<file path="src/rtl/averaging_accumulator.sv">
// Averaging accumulator: sums sample_count samples between clear and show,
// then publishes the truncated mean and holds it until the next publish.
module averaging_accumulator #(
    parameter int unsigned sample_width = 12,
    parameter int unsigned sample_count = 16
) (
    input  logic                            clock,
    input  logic                            reset,
    input  logic [sample_width-1:0]         sample,
    input  logic                            clear,
    input  logic                            add,
    input  logic                            show,
    output logic [sample_width-1:0]         average,
    output logic                            average_valid,
    output logic [$clog2(sample_count):0]   sample_counter,
    output logic                            overrun,
    output logic                            incomplete
);

    localparam int unsigned LOG2 = $clog2(sample_count);
    localparam int unsigned CW   = LOG2 + 1;
    localparam int unsigned SUMW = sample_width + LOG2;

    localparam logic [CW-1:0] FULL = CW'(sample_count);

    localparam logic [1:0] ST_IDLE = 2'd0;
    localparam logic [1:0] ST_ACC  = 2'd1;
    localparam logic [1:0] ST_DONE = 2'd2;

    if (sample_count < 2 || (sample_count & (sample_count - 1)) != 0) begin : g_bad_count
        $error("averaging_accumulator: sample_count must be a power of two >= 2");
    end

    logic [1:0]              state_q, state_d;
    logic [SUMW-1:0]         sum_q, sum_d;
    logic [CW-1:0]           cnt_q, cnt_d;
    logic [sample_width-1:0] avg_q, avg_d;
    logic                    valid_q, valid_d;
    logic                    ovr_q, ovr_d;
    logic                    inc_q, inc_d;
    logic                    add_prev_q, show_prev_q;
    logic                    add_rise, show_rise;

    assign add_rise  = add & ~add_prev_q;
    assign show_rise = show & ~show_prev_q;

    always_comb begin
        state_d = state_q;
        sum_d   = sum_q;
        cnt_d   = cnt_q;
        avg_d   = avg_q;
        valid_d = valid_q;
        ovr_d   = ovr_q;
        inc_d   = inc_q;
        // clear wins over show and add; a coincident add sample is dropped
        if (clear) begin
            state_d = ST_ACC;
            sum_d   = '0;
            cnt_d   = '0;
            ovr_d   = 1'b0;
        end else begin
            case (state_q)
                ST_ACC: begin
                    if (show_rise) begin
                        state_d = ST_DONE;
                        avg_d   = sum_q[SUMW-1:LOG2];
                        valid_d = 1'b1;
                        inc_d   = (cnt_q != FULL);
                    end else if (add_rise) begin
                        if (cnt_q < FULL) begin
                            sum_d = sum_q + SUMW'(sample);
                            cnt_d = cnt_q + 1'b1;
                        end else begin
                            ovr_d = 1'b1;
                        end
                    end
                end
                ST_IDLE, ST_DONE: ;
                default: state_d = ST_IDLE;
            endcase
        end
    end

    always_ff @(posedge clock) begin
        if (!reset) begin
            state_q     <= ST_IDLE;
            sum_q       <= '0;
            cnt_q       <= '0;
            avg_q       <= '0;
            valid_q     <= 1'b0;
            ovr_q       <= 1'b0;
            inc_q       <= 1'b0;
            add_prev_q  <= 1'b0;
            show_prev_q <= 1'b0;
        end else begin
            state_q     <= state_d;
            sum_q       <= sum_d;
            cnt_q       <= cnt_d;
            avg_q       <= avg_d;
            valid_q     <= valid_d;
            ovr_q       <= ovr_d;
            inc_q       <= inc_d;
            add_prev_q  <= add;
            show_prev_q <= show;
        end
    end

    assign average        = avg_q;
    assign average_valid  = valid_q;
    assign sample_counter = cnt_q;
    assign overrun        = ovr_q;
    assign incomplete     = inc_q;

endmodule

</file>
<file path="config.mk">
export PLATFORM = asap7
export DESIGN_NAME = averaging_accumulator
export DESIGN_NICKNAME = d
export VERILOG_FILES = /design/src/rtl/averaging_accumulator.sv
export SDC_FILE = /design/constraint.sdc
export NUM_CORES = 1
export LEC_CHECK = 0
export BUFFER_PORTS_ARGS = -buffer_cell BUFx2_ASAP7_75t_R
export CAP_MARGIN = 0
export CORE_UTILIZATION = 52
export CORNER = TC
export CTS_CLUSTER_DIAMETER = 30
export DETAILED_ROUTE_END_ITERATION = 8
export GPL_TIMING_DRIVEN = 0
export PLACE_DENSITY = 0.78
export SLEW_MARGIN = 20
export SYNTH_ARGS = -nofsm -noshare
export SYNTH_HDL_FRONTEND = slang
export SYNTH_SLANG_ARGS = --single-unit
</file>
<file path="constraint.sdc">
# times in ps, capacitances in fF
create_clock -name clock -period 353 [get_ports clock]
set_input_delay 35.3 -clock clock [delete_from_list [all_inputs] [get_ports clock]]
set_output_delay 35.3 -clock clock [all_outputs]
set_load 0.5 [all_outputs]
</file>
==> results.md, run 1 <==
- Sw Pwr: 0.0000687 W
- Filler instances: 354
- Die ar.: 104 um2
- Vias in the first global route: 2,300
- CTS Buffer Depth: 2
- Most frequent cell after synthesis: INVx1
- Share of cells above drive strength 1: 46.6%
- Least-Margin Pin Slew: 59.9 ps
- Overall Power: 0.000265 W
- Area fraction of the dominant cell type after synthesis: 33.6%
- Fin. Hold Viols: 0
- Top post-synthesis cells by area: DFFHQNx1, XNOR2x2, AND2x2
- Vias: 2,430
- Most used DFF post-synth: DFFHQNx1
- Final worst path period share: 97.8%
- Initial Util: 54.8%
- R2r startpoint: sum_q[0]
- IO Port Bufs: 36
- Nets@finish: 345
- Core Region: 63.4 um2
- Total Wirelength: 602 um
- Worst-path clk slew: 41 ps
- Setup crit end kind: register
- Rows: 29
- Syn Nets: 296
- CP Max Fanout: 4
- Seq pwr share: 52.1%
- Sw Share: 25.9%
- Synth unique cells: 32
- Max-cap check violation count: 0
- Util after Layout: 63.8%
- Fmax: 2900 MHz
- All-Layer GR Usage: 7.63%
- Yosys top cell by area: DFFHQNx1
- Clock Root Buffer: BUFx2
- RSZ-0062 raised after global routing: true
- Clock sink count: 40
- CTS H-tree lvls: 2
- Logic pwr share: 14.6%
- PD cells: 6540 nW/um2
- Gate Count Post-Synth: 278
- Hold Crit Class: primary input to register
- Vias/cell: 6.30
- Req. time, crit path: 401 ps
- Chip width: 10.2 um
- GPL Wtd Cong: 0.550
- Largest net degree at the start of global routing: 14
- Total iterations of the first detailed-routing run: 3
- Crit path time final: 345 ps
- Slew Limit Fails: 0
- Sequential area share after synthesis: 33.6%
- Start point of the worst hold path: sample[0]
- Setup TNS: 0 ps
- Drt wl/cell: 1.56 um
- Warnings from Yosys: 1
- Layout area overhead: 16.4%
- TritonCTS clock tree: done
- Seq cells post-synth: 40
- Setup CP Type: register to register
- Outcome: finished clean
- First-pass GRT wire length: 1000 um
- Max rail drop VDD: 1.59 mV
- Post-detail-place hpwl: 471 um
- Post-synth top cells: INVx1, DFFHQNx1, AND2x2, AO21x1, XNOR2x2
- Syn_area_per_cell: 0.125 um2
- Die height: 10.2 um
- Leakage: 39.1 nW
- Critical Path Start Type: register
- FFs w/ async S/R, synth: 0%
- Post-CTS Resized: 0
- WP data arrival: 394 ps
- Internal: 0.000196 W
- Area of the mapped netlist: 34.8 um2
- CTS buffer count: 5
- Area of the multi-input gates: 20.2 um2
- FF/Latch Area: 11.7 um2
- Residual DRC: 0
- Slew HR: 81.3%
- GR Overflow Total: 0
- DRT iter0 DRCs: 58
- Worst Clk Skew: 4.74 ps
- Worst skew pair latency: 55 ps
- Clk pwr share: 33.2%
- # diodes: 0
- ANT nets after route: 0
- Setup crit start: sum_q[0]
- Io pins: 37
- Endpoints failing setup: 0
[metrics by stage]
| stage | std cells | hold WS (ps) | instance area [um2] | setup slack, ps |
|---|---|---|---|---|
| 2_1_floorplan | 278 | 42.3 | 34.8 | 1.94 |
| 3_3_place_gp | 372 | 52.7 | 39.1 | -10.6 |
| 3_5_place_dp | 372 | 54.9 | 39.1 | -13.8 |
| 4_1_cts | 384 | 8.23 | 40.3 | 1.81 |
| 5_1_grt | 386 | 7.46 | 40.5 | -1.78 |
| 6_report | 386 | 8.93 | 40.5 | 7.91 |
[per-layer routing]
metal | routed length (um) | vias to the layer above | GRT usage [%]
M3 | 284 | 100 | 14.9
M4 | 44 | 28 | 2.18
M2 | 249 | 1286 | 17.5
M1 | - | 1016 | -
M5 | 24 | 0 | 2.64
M6 | 0 | 0 | 0
M7 | 0 | - | 0
[cells in the final DEF, fill, tap and decap left out, types with 2 or more instances in the layout]
| cell type | instances |
|---|---|
| BUFx2 | 52 |
| INVx1 | 48 |
| DFFHQNx1 | 40 |
| AND2x2 | 27 |
| AO21x1 | 21 |
| XNOR2x2 | 18 |
| AND3x1 | 17 |
| OA211x2 | 16 |
| NAND2x1 | 12 |
| AOI21x1 | 12 |
| OA21x2 | 12 |
| AO22x1 | 6 |
| XNOR2x1 | 6 |
| MAJx2 | 5 |
| OR2x2 | 4 |
| AO32x1 | 4 |
| BUFx3 | 4 |
| INVx3 | 2 |
| AO22x2 | 2 |
| AND5x1 | 2 |
| AO31x2 | 2 |
| BUFx10 | 2 |
[power by group through the flow]
stage,registers (W),clock network [W],logic (W)
final,0.000138,0.0000880,0.0000387
after global routing,0.000138,0.0000924,0.0000406
after CTS,0.000138,0.0000887,0.0000387
after detailed placement,0.000144,0,0.0000380
after global placement,0.000144,0,0.0000378
after floorplan,0.000144,0,0.0000275
[cell families (layout without fill, tap and decap cells)]
| group | after synthesis | count (layout) | synth area share, % |
|---|---|---|---|
| AO/OA/AOI/OAI | 79 | 79 | 25.8 |
| XOR/XNOR | 25 | 25 | 11.8 |
| adder cells (fa/ha/maj) | 7 | 7 | 2.89 |
| buffers and inverters | 59 | 109 | 8.35 |
| flip-flops | 40 | 40 | 33.6 |
| AND/OR/NAND/NOR | 68 | 68 | 17.6 |
[what timing repair did]
action	CTS	global route
endpoints found under the hold margin	2	0
pin swaps	1	7
hold buffers	2	0
setup buffers	2	2
endpoints found under the setup margin	4	3
[cell type report]
class	count	area share (%)
multi-input combinational	179	50.0
sequential	40	28.8
timing repair buffer	42	7.71
inverter	50	5.55
tap	58	4.18
clock buffer	7	1.91
buffer	9	1.62
clock inverter	1	0.252
[sequential cells by signal, summed over array words and instances (netlist names), 2 cells and up]
register        count
sum_q              16
average            12
state_q             2
sample_counter      5
[critical path, stage by stage, from the launching register on]
cell and delay, ps:
DFFHQNx1 63, INVx1 13, AND2x2 24, FAx1 27, INVx1 13, MAJx3 31
MAJx2 28, AO22x2 30, AO22x2 31, XNOR2x2 32, AND3x1 25, OA21x2 21
[path summary, 6_finish.rpt]
path	to	cells after the start	slack (ps)
max reg2reg	sum_q[8]	11	8
min reg2reg	average_valid	1	52
min	sum_q[0]	3	9
max	sum_q[8]	11	8
Power figures use the tool's default switching activity.
==> run 2: changes to the inputs <==
Settings changed: ABC_AREA from default to 1, CORE_UTILIZATION 52 to 53.
==> results.md, run 2 <==
- Initial Util: 55.2%
- Rows: 31
- Setup crit end kind: register
- Critical Path Start Type: register
- Logic pwr share: 17.3%
- Endpoints failing setup: 0
- Vias: 2,632
- Post-synth top cells: INVx1, DFFHQNx1, NAND2x1, AOI21x1, NOR2x1
- Synth unique cells: 31
- CTS buffer count: 5
- Max rail drop VDD: 1.55 mV
- Syn Nets: 351
- Crit path time final: 296 ps
- Fmax: 3380 MHz
- Worst-path clk slew: 40 ps
- Area of the mapped netlist: 39.9 um2
- Residual DRC: 0
- Clk pwr share: 32.1%
- FF/Latch Area: 11.7 um2
- Total iterations of the first detailed-routing run: 2
- Clock Root Buffer: BUFx2
- Largest net degree at the start of global routing: 14
- Area of the multi-input gates: 24.7 um2
- Seq cells post-synth: 40
- Core Region: 72.3 um2
- Most frequent cells in the layout: INVx1, BUFx2, DFFHQNx1
- Internal: 0.000199 W
- Most used DFF post-synth: DFFHQNx1
- Yosys top cell by area: DFFHQNx1
- First-pass GRT wire length: 1100 um
- Setup CP Type: register to register
- Post-detail-place hpwl: 527 um
- Top post-synthesis cells by area: DFFHQNx1, AOI21x1, OA21x2
- WP data arrival: 338 ps
- Nets@finish: 396
- Worst skew pair latency: 55 ps
- IO Port Bufs: 35
- DRT iter0 DRCs: 17
- Slew HR: 77.1%
- CP Max Fanout: 3
- GPL Wtd Cong: 0.519
- Total Wirelength: 643 um
- GR Overflow Total: 0
- Slew Limit Fails: 0
- Setup TNS: 0 ps
- CTS Buffer Depth: 2
- Drt wl/cell: 1.46 um
- Worst R2R Setup Slack: 57 ps
- All-Layer GR Usage: 7.41%
- Filler instances: 437
- # diodes: 0
- Hold slack: 12.8 ps
- TritonCTS clock tree: done
- Most common cell after layout, fill and taps aside: INVx1
- Sw Share: 27.5%
- Warnings from Yosys: 1
- Max-cap check violation count: 0
- PD cells: 6040 nW/um2
- Sw Pwr: 0.0000755 W
- Syn_area_per_cell: 0.120 um2
- Share of cells above drive strength 1: 36.7%
- ANT nets after route: 0
- FFs w/ async S/R, synth: 0%
- Area fraction of the dominant cell type after synthesis: 29.2%
- Die height: 10.7 um
- Fin. Hold Viols: 0
- Die ar.: 114 um2
- Least-Margin Pin Slew: 73.4 ps
- Layout area overhead: 13.7%
- Hold Crit Class: primary input to register
- Vias/cell: 5.97
- Sequential area share after synthesis: 29.2%
- Most flop-heavy register: sum_q
- Io pins: 37
- Max FFs per register: 16
- Gate Count Post-Synth: 333
- Most frequent cell after synthesis: INVx1
- Req. time, crit path: 395 ps
- Seq pwr share: 50.5%
- Vias in the first global route: 2,563
- Clock sink count: 40
- Final worst path period share: 83.9%
- Worst Clk Skew: 5.70 ps
- CTS H-tree lvls: 2
- Leakage: 41.4 nW
- Chip width: 10.7 um
- RSZ-0062 raised after global routing: false
- Outcome: finished clean
- Post-CTS Resized: 0
## run 2: changes by cell type after synthesis, moves of 12 or more
cell	before	now
OA211x2	16	3
AND2x2	27	10
XOR2x2	1	17
AND3x1	17	5
AOI21x1	12	31
NAND2x1	12	32
OAI21x1	0	20
NOR2x1	1	30
OA21x2	12	28
## run 2: worst max-delay path: stages (launching register included)
cell      delay, ps
DFFHQNx1         57
INVx1            19
NAND2x1          20
INVx1            15
FAx1             41
INVx1            19
NAND2x1          21
AOI21x1          21
AO21x1           30
XOR2x2           28
AOI21x1          12
## run 2: power by group through the flow
stage	clock network, W	registers [W]	logic, W
2_1_floorplan	0	0.000145	0.0000369
3_3_place_gp	0	0.000145	0.0000467
3_5_place_dp	0	0.000145	0.0000472
4_1_cts	0.0000895	0.000139	0.0000479
5_1_grt	0.0000934	0.000139	0.0000500
6_report	0.0000881	0.000138	0.0000475
## run 2: repair_timing
| item | CTS | global route |
|---|---|---|
| endpoints found under the hold margin | 3 | 0 |
| setup buffers | 0 | 0 |
| hold buffers | 3 | 0 |
## run 2: per-layer routing
metal	vias to the layer above	wire, um	track usage [%]
M1	1131	-	-
M2	1368	252	16.7
M3	109	311	15.1
M4	24	59	2.20
M5	0	19	1.91
M6	0	0	0
M7	-	0	0
## run 2: logic make-up (layout without fill, tap and decap cells)
| family | count (synthesis) | after routing | share of synthesized area (%) |
|---|---|---|---|
| compound gates | 97 | 97 | 26.4 |
| xor+xnor | 27 | 27 | 10.9 |
| fa+ha+maj | 1 | 1 | 0.511 |
| buf+inv | 70 | 116 | 8.87 |
| flops | 40 | 40 | 29.2 |
| simple gates | 98 | 98 | 24.2 |
## run 2: through the flow
step	area, um2	util [%]	worst slack [ps]	std cells	power, W
floorplan	39.9	-	77.4	333	0.000182
global placement	44.3	61.3	62.3	430	0.000191
detailed placement	44.3	61.3	58.9	430	0.000192
CTS	45.4	62.8	54.6	441	0.000276
global route	45.4	62.8	39.7	441	0.000282
finish	45.4	62.8	56.9	441	0.000274
## run 2: layout make-up
class | instances | area share (%)
multi-input cells | 223 | 54.5
flip-flops and latches | 40 | 25.7
repair buffers | 38 | 6.10
inverters | 60 | 5.84
well taps | 62 | 3.98
plain buffers | 10 | 1.96
clock buffers | 7 | 1.70
clock inverters | 1 | 0.225
## run 2: worst paths after layout
| path | startpoint | endpoint | cells after the start |
|---|---|---|---|
| max | sum_q[0] | sum_q[8] | 10 |
| min reg2reg | sum_q[0] | sum_q[0] | 2 |
| min | add | add_prev_q | 3 |
| max reg2reg | sum_q[0] | sum_q[8] | 10 |
